$ cat src/rtl/fetch_controller.sv
// fetch_controller: owns the PC, issues one instruction-memory fetch at a time,
// presents the fetched word to decode and redirects on taken branches.
// Optional build macro FETCH_PERF_COUNT_EN adds fetch/redirect/drop counters.
`timescale 1ns/1ps
module fetch_controller #(
    parameter int unsigned       ADDR_W   = 32,
    parameter logic [ADDR_W-1:0] RESET_PC = '0
) (
    input  logic              clock,
    input  logic              resetN,
    input  logic              enable,
    output logic              imemReqValid,
    output logic [ADDR_W-1:0] imemReqAddr,
    input  logic              imemReqReady,
    input  logic              imemRspValid,
    input  logic [31:0]       imemRspData,
    output logic              instrValid,
    output logic [31:0]       instrData,
    output logic [ADDR_W-1:0] instrPC,
    input  logic              instrReady,
    input  logic              branchValid,
    input  logic              branchFlag,
    input  logic              zeroFlag,
    input  logic              unconditionalBranchFlag,
    input  logic [ADDR_W-1:0] branchPC,
    input  logic [31:0]       branchOffset,
    output logic [ADDR_W-1:0] readAddress
`ifdef FETCH_PERF_COUNT_EN
    ,
    output logic [31:0]       fetchCount,
    output logic [31:0]       redirectCount,
    output logic [31:0]       dropCount
`endif
);

    typedef enum logic [1:0] {IDLE, REQ, WAIT, HOLD} state_e;

    state_e            state_q, state_d;
    logic [ADDR_W-1:0] pc_q, pc_d;
    logic              drop_q, drop_d;
    logic              req_valid_q, req_valid_d;
    logic              instr_valid_q, instr_valid_d;
    logic [31:0]       instr_data_q, instr_data_d;
    logic [ADDR_W-1:0] instr_pc_q, instr_pc_d;

    logic              taken;
    logic [ADDR_W-1:0] off_sh;
    logic [ADDR_W-1:0] target;

    // Branch resolution: sign-extended word offset scaled to bytes, wrapping add
    always_comb begin
        taken  = branchValid & ((branchFlag & zeroFlag) | unconditionalBranchFlag);
        off_sh = ADDR_W'({{ADDR_W{branchOffset[31]}}, branchOffset, 2'b00});
        target = branchPC + off_sh;
    end

    // Next-state, PC and instruction-latch logic; a redirect always wins over PC+4
    always_comb begin
        state_d      = state_q;
        pc_d         = pc_q;
        drop_d       = drop_q;
        instr_data_d = instr_data_q;
        instr_pc_d   = instr_pc_q;
        case (state_q)
            IDLE: begin
                if (taken) begin
                    pc_d = target;
                end else if (enable) begin
                    state_d = REQ;
                end
            end
            REQ: begin
                if (taken) begin
                    pc_d = target;
                end
                if (imemReqReady) begin
                    state_d = WAIT;
                    // old address already accepted: its response must be thrown away
                    if (taken) begin
                        drop_d = 1'b1;
                    end
                end
            end
            WAIT: begin
                if (taken) begin
                    pc_d = target;
                    if (imemRspValid) begin
                        drop_d  = 1'b0;
                        state_d = REQ;
                    end else begin
                        drop_d = 1'b1;
                    end
                end else if (imemRspValid) begin
                    if (drop_q) begin
                        drop_d  = 1'b0;
                        state_d = REQ;
                    end else begin
                        instr_data_d = imemRspData;
                        instr_pc_d   = pc_q;
                        pc_d         = pc_q + ADDR_W'(32'd4);
                        state_d      = HOLD;
                    end
                end
            end
            HOLD: begin
                if (taken) begin
                    pc_d    = target;
                    state_d = REQ;
                end else if (instrReady) begin
                    state_d = enable ? REQ : IDLE;
                end
            end
            default: state_d = IDLE;
        endcase
        req_valid_d   = (state_d == REQ);
        instr_valid_d = (state_d == HOLD);
    end

    // Controller state and registered outputs
    always_ff @(posedge clock or negedge resetN) begin
        if (!resetN) begin
            state_q       <= IDLE;
            pc_q          <= RESET_PC;
            drop_q        <= 1'b0;
            req_valid_q   <= 1'b0;
            instr_valid_q <= 1'b0;
            instr_data_q  <= '0;
            instr_pc_q    <= '0;
        end else begin
            state_q       <= state_d;
            pc_q          <= pc_d;
            drop_q        <= drop_d;
            req_valid_q   <= req_valid_d;
            instr_valid_q <= instr_valid_d;
            instr_data_q  <= instr_data_d;
            instr_pc_q    <= instr_pc_d;
        end
    end

    assign imemReqValid = req_valid_q;
    assign imemReqAddr  = pc_q;
    assign readAddress  = pc_q;
    assign instrValid   = instr_valid_q;
    assign instrData    = instr_data_q;
    assign instrPC      = instr_pc_q;

`ifdef FETCH_PERF_COUNT_EN
    logic [31:0] fetch_cnt_q, fetch_cnt_d;
    logic [31:0] redir_cnt_q, redir_cnt_d;
    logic [31:0] drop_cnt_q, drop_cnt_d;

    // Event counters: decode handshakes, taken branches, discarded responses
    always_comb begin
        fetch_cnt_d = fetch_cnt_q + ((state_q == HOLD && instrReady) ? 32'd1 : 32'd0);
        redir_cnt_d = redir_cnt_q + (taken ? 32'd1 : 32'd0);
        drop_cnt_d  = drop_cnt_q +
                      ((state_q == WAIT && imemRspValid && (taken || drop_q)) ? 32'd1 : 32'd0);
    end

    // Counter registers
    always_ff @(posedge clock or negedge resetN) begin
        if (!resetN) begin
            fetch_cnt_q <= '0;
            redir_cnt_q <= '0;
            drop_cnt_q  <= '0;
        end else begin
            fetch_cnt_q <= fetch_cnt_d;
            redir_cnt_q <= redir_cnt_d;
            drop_cnt_q  <= drop_cnt_d;
        end
    end

    assign fetchCount    = fetch_cnt_q;
    assign redirectCount = redir_cnt_q;
    assign dropCount     = drop_cnt_q;
`endif

endmodule

$ cat config.mk
export PLATFORM = asap7
export DESIGN_NAME = fetch_controller
export DESIGN_NICKNAME = d
export VERILOG_FILES = /design/src/rtl/fetch_controller.sv
export SDC_FILE = /design/constraint.sdc
export NUM_CORES = 1
export LEC_CHECK = 0
export ABC_AREA = 0
export ABC_CLOCK_PERIOD_IN_PS = 787
export BUFFER_PORTS_ARGS = -buffer_cell BUFx2_ASAP7_75t_R
export CAP_MARGIN = 15
export CORE_UTILIZATION = 54
export CORNER = WC
export DETAILED_ROUTE_END_ITERATION = 8
export HOLD_SLACK_MARGIN = 12.0
export PLACE_DENSITY = 0.92
export SETUP_SLACK_MARGIN = 10.0
export SYNTH_ARGS = -nofsm -noshare
export SYNTH_HDL_FRONTEND = slang
export SYNTH_SLANG_ARGS = --single-unit
$ cat constraint.sdc
# times in ps, capacitances in fF
create_clock -name clock -period 787 [get_ports clock]
set_input_delay 118.05 -clock clock [delete_from_list [all_inputs] [get_ports clock]]
set_output_delay 118.05 -clock clock [all_outputs]
set_load 5 [all_outputs]
==> results of run 1 <==
## metal layers
metal	GRT usage (%)	vias up
M3	21.7	665
M7	0	-
M6	0	0
M5	3.70	0
M1	-	3085
M2	26.4	4377
M4	2.77	132
## report_power, final
| part | internal (mW) | switching [mW] |
|---|---|---|
| clock | 0.0285 | 0.0449 |
| sequential | 0.184 | 0.0295 |
| combinational | 0.155 | 0.242 |
| total | 0.368 | 0.317 |
## worst min path at each step
stage                            from                         end  cells past startpoint
3_5_place_dp   instrPC[2]$_DFFE_PN0P_      instrPC[2]$_DFFE_PN0P_                      1
3_3_place_gp   instrPC[2]$_DFFE_PN0P_      instrPC[2]$_DFFE_PN0P_                      1
5_1_grt                   branchPC[0]  imemReqAddr[0]$_DFFE_PN0P_                      3
2_1_floorplan  instrPC[2]$_DFFE_PN0P_      instrPC[2]$_DFFE_PN0P_                      1
4_1_cts                        enable        state_q[0]$_DFF_PN0_                      3
6_report                       resetN    instrData[9]$_DFFE_PN0P_                      1
## cell type report
class | instances | area, µm² | share of cell area (%)
Clock buffer | 11 | 1.30 | 1.04
Clock inverter | 5 | 0.685 | 0.548
Inverter | 112 | 4.90 | 3.92
Multi-Input combinational cell | 510 | 54.8 | 43.8
Sequential cell | 101 | 38.3 | 30.6
Tap cell | 100 | 2.92 | 2.33
Tie cell | 101 | 4.42 | 3.53
Timing Repair Buffer | 244 | 17.8 | 14.3
## flip-flops by register name, summed over array words and instances, names as in the netlist
signal,count
drop_q,1
instrData,32
instrValid,1
imemReqValid,1
imemReqAddr,32
instrPC,32
state_q,2
## logic make-up (layout without fill, tap and decap cells)
group                    Yosys count  in the layout  share of synthesized area (%)
other                              1            101                         0.0426
adder cells (fa/ha/maj)           33             33                           4.28
buffers and inverters            177            372                           9.39
AO/OA/AOI/OAI                    214            214                           22.1
flip-flops                       101            101                           37.3
AND/OR/NAND/NOR                  204            204                           17.8
XOR/XNOR                          59             59                           9.21
## per-stage QoR
stage          utilization, %  power, mW  hold slack, ps
5_1_grt                  67.6      0.707            51.1
4_1_cts                  67.6      0.687            56.5
2_1_floorplan               -      0.520            80.7
6_report                 67.6      0.686            55.2
3_3_place_gp             66.5      0.610            85.0
3_5_place_dp             66.5      0.615            87.2
## cell usage in the layout (no fill, tap or decap), types with 3 or more instances in the layout
| master | n |
|---|---|
| TIEHIx1 | 101 |
| AND2x2 | 89 |
| OAI21x1 | 8 |
| MAJx2 | 32 |
| AO221x1 | 7 |
| AOI22x1 | 5 |
| BUFx4 | 10 |
| AND3x1 | 12 |
| AND4x1 | 3 |
| XOR2x2 | 36 |
| AO21x1 | 100 |
| OR3x1 | 52 |
| OA211x2 | 12 |
| NOR2x1 | 13 |
| AO32x1 | 5 |
| DFFASRHQNx1 | 101 |
| INVx1 | 112 |
| NAND2x1 | 12 |
| INVx8 | 4 |
| OR5x1 | 3 |
| OR4x1 | 9 |
| AO22x1 | 11 |
| OA21x2 | 48 |
| OR2x2 | 9 |
| AOI21x1 | 8 |
| XNOR2x2 | 23 |
| BUFx2 | 242 |
==> out/results.ini, run 1 <==
[run_status]
status = finished, final reports clean

[synth]
yosys_warnings = 1
synth_area_leaders = DFFASRHQNx1 (37%), AO21x1 (8.5%), AND2x2 (7.6%), XOR2x2 (5.6%), INVx1 (4.8%)
synth-seq-cells = 101
async_flop_share_pct = 100
synth_cells = 789
ys_seq_area_share_pct = 37.3
avgSynthCellArea_um2 = 0.130
synth_top_flop_cell = DFFASRHQNx1
synth_top_area_share_pct = 37.3
synth_area_um2 = 103
synth_most_common_cell = INVx1
yosys.area.top_type = DFFASRHQNx1
ys_types = 35
synthTopCellsByCount = INVx1 (112), DFFASRHQNx1 (101), AO21x1 (100)

[route]
first_iter_violations = 210
postRouteAntennaNets = 0
wl_per_cell_um = 1.97
wl_m2_um = 807
first_pass_iters = 4
highest_layer = M5
vias = 8259
drc_errors = 0
viasPerCell = 6.98
finalWirelength_um = 2330
route.m3.wl_um = 1080
wl_m4_um = 315

[clock_tree]
cts_setup_buffers = 0
cts_hold_buf = 0
cts_tree = built
cts_buffers = 9
clockBufferDepth = 2
insertion_delay_ps = 100
h-tree-depth = 3
path_clk_slew_ps = 50
clkSinkCount = 101
cts_resized = 0
root_buffer = BUFx4

[setup_path]
crit_type = flip-flop to flip-flop
critPathLaunch = imemReqAddr[11]$_DFFE_PN0P_
endpoint_kind = flip-flop
crit_buf_inv = 1
startpoint_type = flip-flop
ff2ff_path_depth = 9
critPathMaxFanout = 6
endpoint = imemReqAddr[30]$_DFFE_PN0P_
crit_family = simple AND/OR/NAND/NOR gates
slowest_delay_ps = 129
cp.required_ps = 862
worstPathArrival_ps = 776
regToRegStartpoint = imemReqAddr[11]$_DFFE_PN0P_
timing.rr.end = imemReqAddr[30]$_DFFE_PN0P_
path_depth = 9
cpMaxStageDelayCell = DFFASRHQNx1
reg2reg_slack_ps = 86
path_cells = OR3x1 > OR5x1 > OR4x1 > OR4x1 > OR3x1 > OA211x2 > INVx1 > OA211x2 > OA21x2

[place]
portBuffers = 233
placed_cells = 1168
dp_slack_ps = 99.7
gp_congestion = 0.576
placed_cell_area_um2 = 123
dpl.hpwl_um = 1880

[finish]
fillers = 953
fin_nets = 1186
antennaDiodeCount = 0
final_layout_size_suffix_gt1_share_pct = 47.8
syn_to_final_growth_pct = 21.7
fin_area_um2 = 125
final_cells = 1184

[timing]
rsz0062_at_grt = false
fmax_mhz = 1430
slew_violations = 0
max_slew.worst_pin.slew_ps = 282
hold_viol = 0
setup-tns-final_ps = 0
relSlewSlack_pct = 11.9
fin_ws_ps = 86.0
period_minus_slack_ps = 701
setup_viol_count_final = 0
timing.final.crit_share_pct = 89.1
finClkSkew_ps = 9.87

[min_path]
hold_class = input pin to async pin

[grt]
grt_overflow = 0
grt_pass1_wl_um = 3630
grt_max_degree = 74
grt_pass1_vias = 7477
groute.usage.overall_pct = 11.1

[pwr]
power_density_nw_per_um2 = 5480
leakage_nw = 1240
peakVddDrop_uv = 1860

[floorplan]
die_h_um = 15.8
rows = 50
die_area_um2 = 249
core_um2 = 185
fp.dieW_um = 15.8
boundaryPins = 236
start_util_pct = 55.5

[flow_run]
cap_violations = 0

No activity file was read; power rests on OpenSTA's default activity.
==> run 2, diff against run 1 <==
==> constraint.sdc (replaced) <==
# times in ps, capacitances in fF
create_clock -name clock -period 787 [get_ports clock]
set_input_delay 157.4 -clock clock [delete_from_list [all_inputs] [get_ports clock]]
set_output_delay 157.4 -clock clock [all_outputs]
set_load 5 [all_outputs]
==> run 2 against run 1 <==
Sequential power about the same. Combinational power about the same. Design area increased by 1.2%. Register-to-register slack worse by 5 ps. Clock power grew 3%. Cell count up 0.17%. Largest cell class unchanged. Highest routed layer unchanged.
==> out/results.ini, run 2 (synthesis results as in run 1) <==
[run_status]
status = finished, final reports clean

[route]
wl_per_cell_um = 2.00  ; +1.6%
first_iter_violations = 131  ; -38%
vias = 8273  ; +0.17%
drc_errors = 0  ; unchanged
postRouteAntennaNets = 0  ; unchanged
first_pass_iters = 4  ; unchanged
viasPerCell = 6.98  ; about the same
finalWirelength_um = 2370  ; +1.8%

[place]
dpl.hpwl_um = 1910  ; +1.7%
dp_slack_ps = 94.9  ; -4.86 ps
portBuffers = 233  ; unchanged
gp_congestion = 0.579  ; +0.59%
placed_cells = 1170  ; +0.17%

[floorplan]
fp.dieW_um = 15.8  ; unchanged
core_um2 = 185  ; unchanged
die_area_um2 = 249  ; unchanged
rows = 50  ; unchanged
boundaryPins = 236  ; unchanged
die_h_um = 15.8  ; unchanged
start_util_pct = 55.5  ; unchanged

[setup_path]
endpoint_kind = flip-flop
worstPathArrival_ps = 781  ; +5 ps
reg2reg_slack_ps = 81  ; -5 ps
ff2ff_path_depth = 9  ; unchanged
timing.rr.end = imemReqAddr[30]$_DFFE_PN0P_
crit_type = flip-flop to flip-flop
cp.required_ps = 862  ; about the same
regToRegStartpoint = imemReqAddr[11]$_DFFE_PN0P_
startpoint_type = flip-flop
critPathMaxFanout = 6  ; unchanged

[finish]
final_cells = 1186  ; +0.17%
fin_nets = 1188  ; +0.17%
fillers = 957  ; +0.42%
layout_commonest_cell = BUFx2
antennaDiodeCount = 0  ; unchanged
final_core_util_pct = 68.4  ; +0.79 points
final_layout_size_suffix_gt1_share_pct = 47.9  ; +0.096 points
syn_to_final_growth_pct = 23.2
final_cell_mix = BUFx2 (243), INVx1 (112), DFFASRHQNx1 (101), TIEHIx1 (101), AO21x1 (100)

[timing]
fin_ws_ps = 80.6  ; -5.36 ps
setup_viol_count_final = 0  ; unchanged
max_slew.worst_pin.slew_ps = 276  ; -6.18 ps
fmax_mhz = 1420  ; -0.76%
whs_ps = 75.6  ; +20.4 ps
hold_viol = 0  ; unchanged
setup-tns-final_ps = 0  ; unchanged
rsz0062_at_grt = false
timing.final.crit_share_pct = 89.8  ; +0.68 points
slew_violations = 0  ; unchanged
period_minus_slack_ps = 706  ; +5.36 ps
relSlewSlack_pct = 13.8  ; +1.9 points
finClkSkew_ps = 9.59  ; -0.283 ps

[clock_tree]
cts_setup_buffers = 0  ; unchanged
insertion_delay_ps = 100  ; about the same
path_clk_slew_ps = 57  ; +7 ps
cts_hold_buf = 0  ; unchanged
cts_tree = built
cts_buffers = 9  ; unchanged
root_buffer = BUFx4
clockBufferDepth = 2  ; unchanged
cts_resized = 0  ; unchanged
h-tree-depth = 3  ; unchanged
clkSinkCount = 101  ; unchanged

[pwr]
power_density_nw_per_um2 = 5440  ; -0.66%
peakVddDrop_uv = 1830  ; -1.6%
leakage_nw = 1240  ; +0.23%

[grt]
groute.usage.overall_pct = 11.2  ; +0.13 points
grt_pass1_vias = 7577  ; +1.3%
grt_overflow = 0  ; unchanged
grt_pass1_wl_um = 3660  ; +0.85%
grt_max_degree = 54  ; -27%

[flow_run]
cap_violations = 0  ; unchanged

[min_path]
hold_class = input pin to async pin

-- run 2: cell types whose count changed in the layout (fill, tap and decap cells not counted), sizes merged --
cell     change
INV          -5
CKINVDC      +7
-- run 2: worst max path at each step --
| stage | slack, ps | start | cells past startpoint | end |
|---|---|---|---|---|
| final | 81 | imemReqAddr[11]$_DFFE_PN0P_ | 9 | imemReqAddr[30]$_DFFE_PN0P_ |
| after global routing | 71 | imemReqAddr[11]$_DFFE_PN0P_ | 9 | imemReqAddr[30]$_DFFE_PN0P_ |
| after global placement | 100 | imemRspValid | 7 | imemReqAddr[25]$_DFFE_PN0P_ |
| after CTS | 86 | imemReqAddr[11]$_DFFE_PN0P_ | 9 | imemReqAddr[30]$_DFFE_PN0P_ |
| after floorplan | 112 | imemReqAddr[2]$_DFFE_PN0P_ | 10 | imemReqAddr[30]$_DFFE_PN0P_ |
| after detailed placement | 95 | imemReqAddr[11]$_DFFE_PN0P_ | 9 | imemReqAddr[30]$_DFFE_PN0P_ |
-- run 2: per-layer routing --
| metal | global-route usage (%) | share of wire, % | wire, µm | vias up |
|---|---|---|---|---|
| M7 | 0 | 0 | 0 | - |
| M5 | 3.01 | 4.3 | 102 | 0 |
| M1 | - | - | - | 3089 |
| M4 | 2.89 | 14 | 321 | 119 |
| M6 | 0 | 0 | 0 | 0 |
| M3 | 23.2 | 48 | 1150 | 631 |
| M2 | 25.8 | 34 | 798 | 4434 |
-- run 2: per-stage QoR --
stage | total power, mW | area [µm²]
3_5_place_dp | 0.617 | 123
3_3_place_gp | 0.611 | 123
4_1_cts | 0.690 | 127
2_1_floorplan | 0.520 | 107
5_1_grt | 0.710 | 127
6_report | 0.689 | 127
-- run 2: critical path: stages, from the launching register on --
cell         delay, ps
DFFASRHQNx1        131
OR3x1               73
OR5x1               95
OR4x1               88
OR4x1               84
OR3x1               66
OA211x2             57
INVx1               14
OA211x2             38
OA21x2              34
-- run 2: area by class of cell --
| class | instances | area [µm²] | area share (%) |
|---|---|---|---|
| Clock inverter | 7 | 2.36 | 1.87 |
| Inverter | 112 | 4.90 | 3.87 |
| Sequential cell | 101 | 38.3 | 30.2 |
| Multi-Input combinational cell | 510 | 54.8 | 43.3 |
| Timing Repair Buffer | 246 | 18.0 | 14.2 |
| Tie cell | 101 | 4.42 | 3.49 |
| Clock buffer | 9 | 0.919 | 0.726 |
| Tap cell | 100 | 2.92 | 2.30 |
-- run 2: power breakdown --
group          leakage (nW)  switching, mW  internal, mW
registers               235         0.0296         0.184
logic                   973          0.243         0.156
clock network          35.4         0.0508        0.0246
==> run 3, diff against run 2 <==
--- a/config.mk
+++ b/config.mk
@@ -6,9 +6,9 @@
 export NUM_CORES = 1
 export LEC_CHECK = 0
 export ABC_AREA = 0
-export ABC_CLOCK_PERIOD_IN_PS = 787
 export BUFFER_PORTS_ARGS = -buffer_cell BUFx2_ASAP7_75t_R
 export CAP_MARGIN = 15
+export CORE_ASPECT_RATIO = 1.4
 export CORE_UTILIZATION = 54
 export CORNER = WC
 export DETAILED_ROUTE_END_ITERATION = 8
==> run 3 against run 2 <==
Hold slack better by 8.0 ps. Routed wire length down 2.0%. Power down 1.2%. Non-clock buffer count up 1. Core utilization down 1.3 points. Via count down 0.35%. Combinational power about the same. Register-to-register slack better by 2 ps. Clock skew down 1.1 ps. Sequential power about the same. Largest cell class unchanged. Sequential share of layout area up 0.11 points. Critical endpoint unchanged. Clock-buffer cell count up 1.
==> out/results.ini, run 3 (synthesis results as in run 1) <==
[run_status]
status = finished, final reports clean

[clock_tree]
cts_hold_buf = 0  ; unchanged
clkSinkCount = 101  ; unchanged
cts_tree = built
clockBufferDepth = 2  ; unchanged
root_buffer = BUFx4
insertion_delay_ps = 100  ; about the same
h-tree-depth = 3  ; unchanged
cts_buffers = 9  ; unchanged
cts_resized = 0  ; unchanged
cts_setup_buffers = 0  ; unchanged
path_clk_slew_ps = 49  ; -9 ps

[finish]
final_layout_size_suffix_gt1_share_pct = 47.9  ; +0.048 points
layout_commonest_cell = BUFx2
antennaDiodeCount = 0  ; unchanged
fillers = 981  ; +2.5%
fin_nets = 1189  ; +0.084%
syn_to_final_growth_pct = 22.7
final_cell_mix = BUFx2 (244), INVx1 (112), DFFASRHQNx1 (101), TIEHIx1 (101), AO21x1 (100)
fin_area_um2 = 126  ; -0.35%
final_core_util_pct = 67.1  ; -1.3 points

[route]
viasPerCell = 6.83  ; -2.1%
vias = 8244  ; -0.35%
route.m3.wl_um = 1210  ; +5.2%
finalWirelength_um = 2320  ; -2.0%
first_pass_iters = 4  ; unchanged
wl_per_cell_um = 1.92  ; -3.7%
postRouteAntennaNets = 0  ; unchanged
wl_m4_um = 289  ; -10%
drc_errors = 0  ; unchanged
wl_m2_um = 686  ; -14%
first_iter_violations = 149  ; +14%

[setup_path]
critPathMaxFanout = 6  ; unchanged
startpoint_type = flip-flop
crit_type = flip-flop to flip-flop
slowest_delay_ps = 130  ; about the same
path_cells = OR3x1 > OR5x1 > OR4x1 > OR4x1 > OR3x1 > OA211x2 > INVx1 > OA211x2 > OA21x2
endpoint_kind = flip-flop
reg2reg_slack_ps = 82  ; +2 ps
cpMaxStageDelayCell = DFFASRHQNx1
worstPathArrival_ps = 780  ; about the same
cp.required_ps = 863  ; about the same

[timing]
finClkSkew_ps = 8.50  ; -1.08 ps
setup_viol_count_final = 0  ; unchanged
rsz0062_at_grt = false
period_minus_slack_ps = 705  ; -1.71 ps
setup-tns-final_ps = 0  ; unchanged
max_slew.worst_pin.slew_ps = 256  ; -19.3 ps
timing.final.crit_share_pct = 89.5  ; -0.22 points
fmax_mhz = 1420  ; +0.24%
relSlewSlack_pct = 19.9  ; +6.0 points
hold_viol = 0  ; unchanged
slew_violations = 0  ; unchanged

[place]
portBuffers = 233  ; unchanged
gp_congestion = 0.567  ; -2.1%
dpl.hpwl_um = 1870  ; -2.4%
placed_cell_area_um2 = 124  ; +0.53%

[floorplan]
boundaryPins = 236  ; unchanged
die_h_um = 18.3  ; +16%
start_util_pct = 54.6  ; -0.86 points
rows = 60  ; +20%
die_area_um2 = 250  ; +0.32%
core_um2 = 188  ; +1.6%
fp.dieW_um = 13.7  ; -14%

[grt]
groute.usage.overall_pct = 11.1  ; -0.12 points
grt_pass1_wl_um = 3610  ; -1.4%
grt_max_degree = 66  ; +22%
grt_overflow = 0  ; unchanged
grt_pass1_vias = 7628  ; +0.67%

[min_path]
hold_class = flip-flop to flip-flop

[pwr]
peakVddDrop_uv = 1980  ; +8.1%
p_total_mw = 0.681  ; -1.2%
power_density_nw_per_um2 = 5400  ; -0.83%
leakage_nw = 1240  ; -0.39%

[flow_run]
cap_violations = 0  ; unchanged

-- run 3: worst max-delay path, delay by kind of cell, from the launching register on --
kind                   cells  cell delay [ps]
AOI/OAI and AO/OA          3              128
buffers and inverters      1               15
DFF                        1              130
and+or+nand+nor            5              406
-- run 3: stage by stage --
step / setup slack (ps) / hold WS [ps] / cells
2_1_floorplan: 112 / 80.7 / 889
3_3_place_gp: 101 / 85.1 / 1191
3_5_place_dp: 95.9 / 85.9 / 1191
4_1_cts: 87.8 / 85.0 / 1207
5_1_grt: 76.8 / 86.6 / 1207
6_report: 82.4 / 83.6 / 1207
-- run 3: per-layer routing --
layer  vias to the layer above  GRT usage [%]  share of wire [%]
M4                         154           2.83                 12
M7                           -              0                  0
M6                           0              0                  0
M1                        3091              -                  -
M2                        4386           22.5                 30
M3                         613           24.1                 52
M5                           0           4.75                6.0
-- run 3: area by class of cell --
cell class                      count  area (µm²)  area share [%]
Sequential cell                   101        38.3            30.4
Multi-Input combinational cell    510        54.8            43.4
Inverter                          112        4.90            3.88
Clock inverter                      6        1.09           0.867
Clock buffer                       10        1.09           0.867
Tie cell                          101        4.42            3.50
Timing Repair Buffer              247        18.1            14.3
Tap cell                          120        3.50            2.77
-- run 3: power breakdown --
group          total, mW  internal, mW  switching, mW  leakage, nW
sequential         0.214         0.184         0.0298          235
clock             0.0677        0.0242         0.0435         29.6
combinational      0.399         0.156          0.243          974
total              0.681         0.364          0.316         1240
-- run 3: worst paths after layout --
check	cells past startpoint	startpoint	endpoint
max in group asynchronous	2	resetN	instrData[7]$_DFFE_PN0P_
worst min register to register	1	instrPC[2]$_DFFE_PN0P_	instrPC[2]$_DFFE_PN0P_
worst max-delay path	9	imemReqAddr[11]$_DFFE_PN0P_	imemReqAddr[30]$_DFFE_PN0P_
worst max register to register	9	imemReqAddr[11]$_DFFE_PN0P_	imemReqAddr[30]$_DFFE_PN0P_
min in group asynchronous	1	resetN	instrData[6]$_DFFE_PN0P_
worst min-delay path	1	instrPC[2]$_DFFE_PN0P_	instrPC[2]$_DFFE_PN0P_
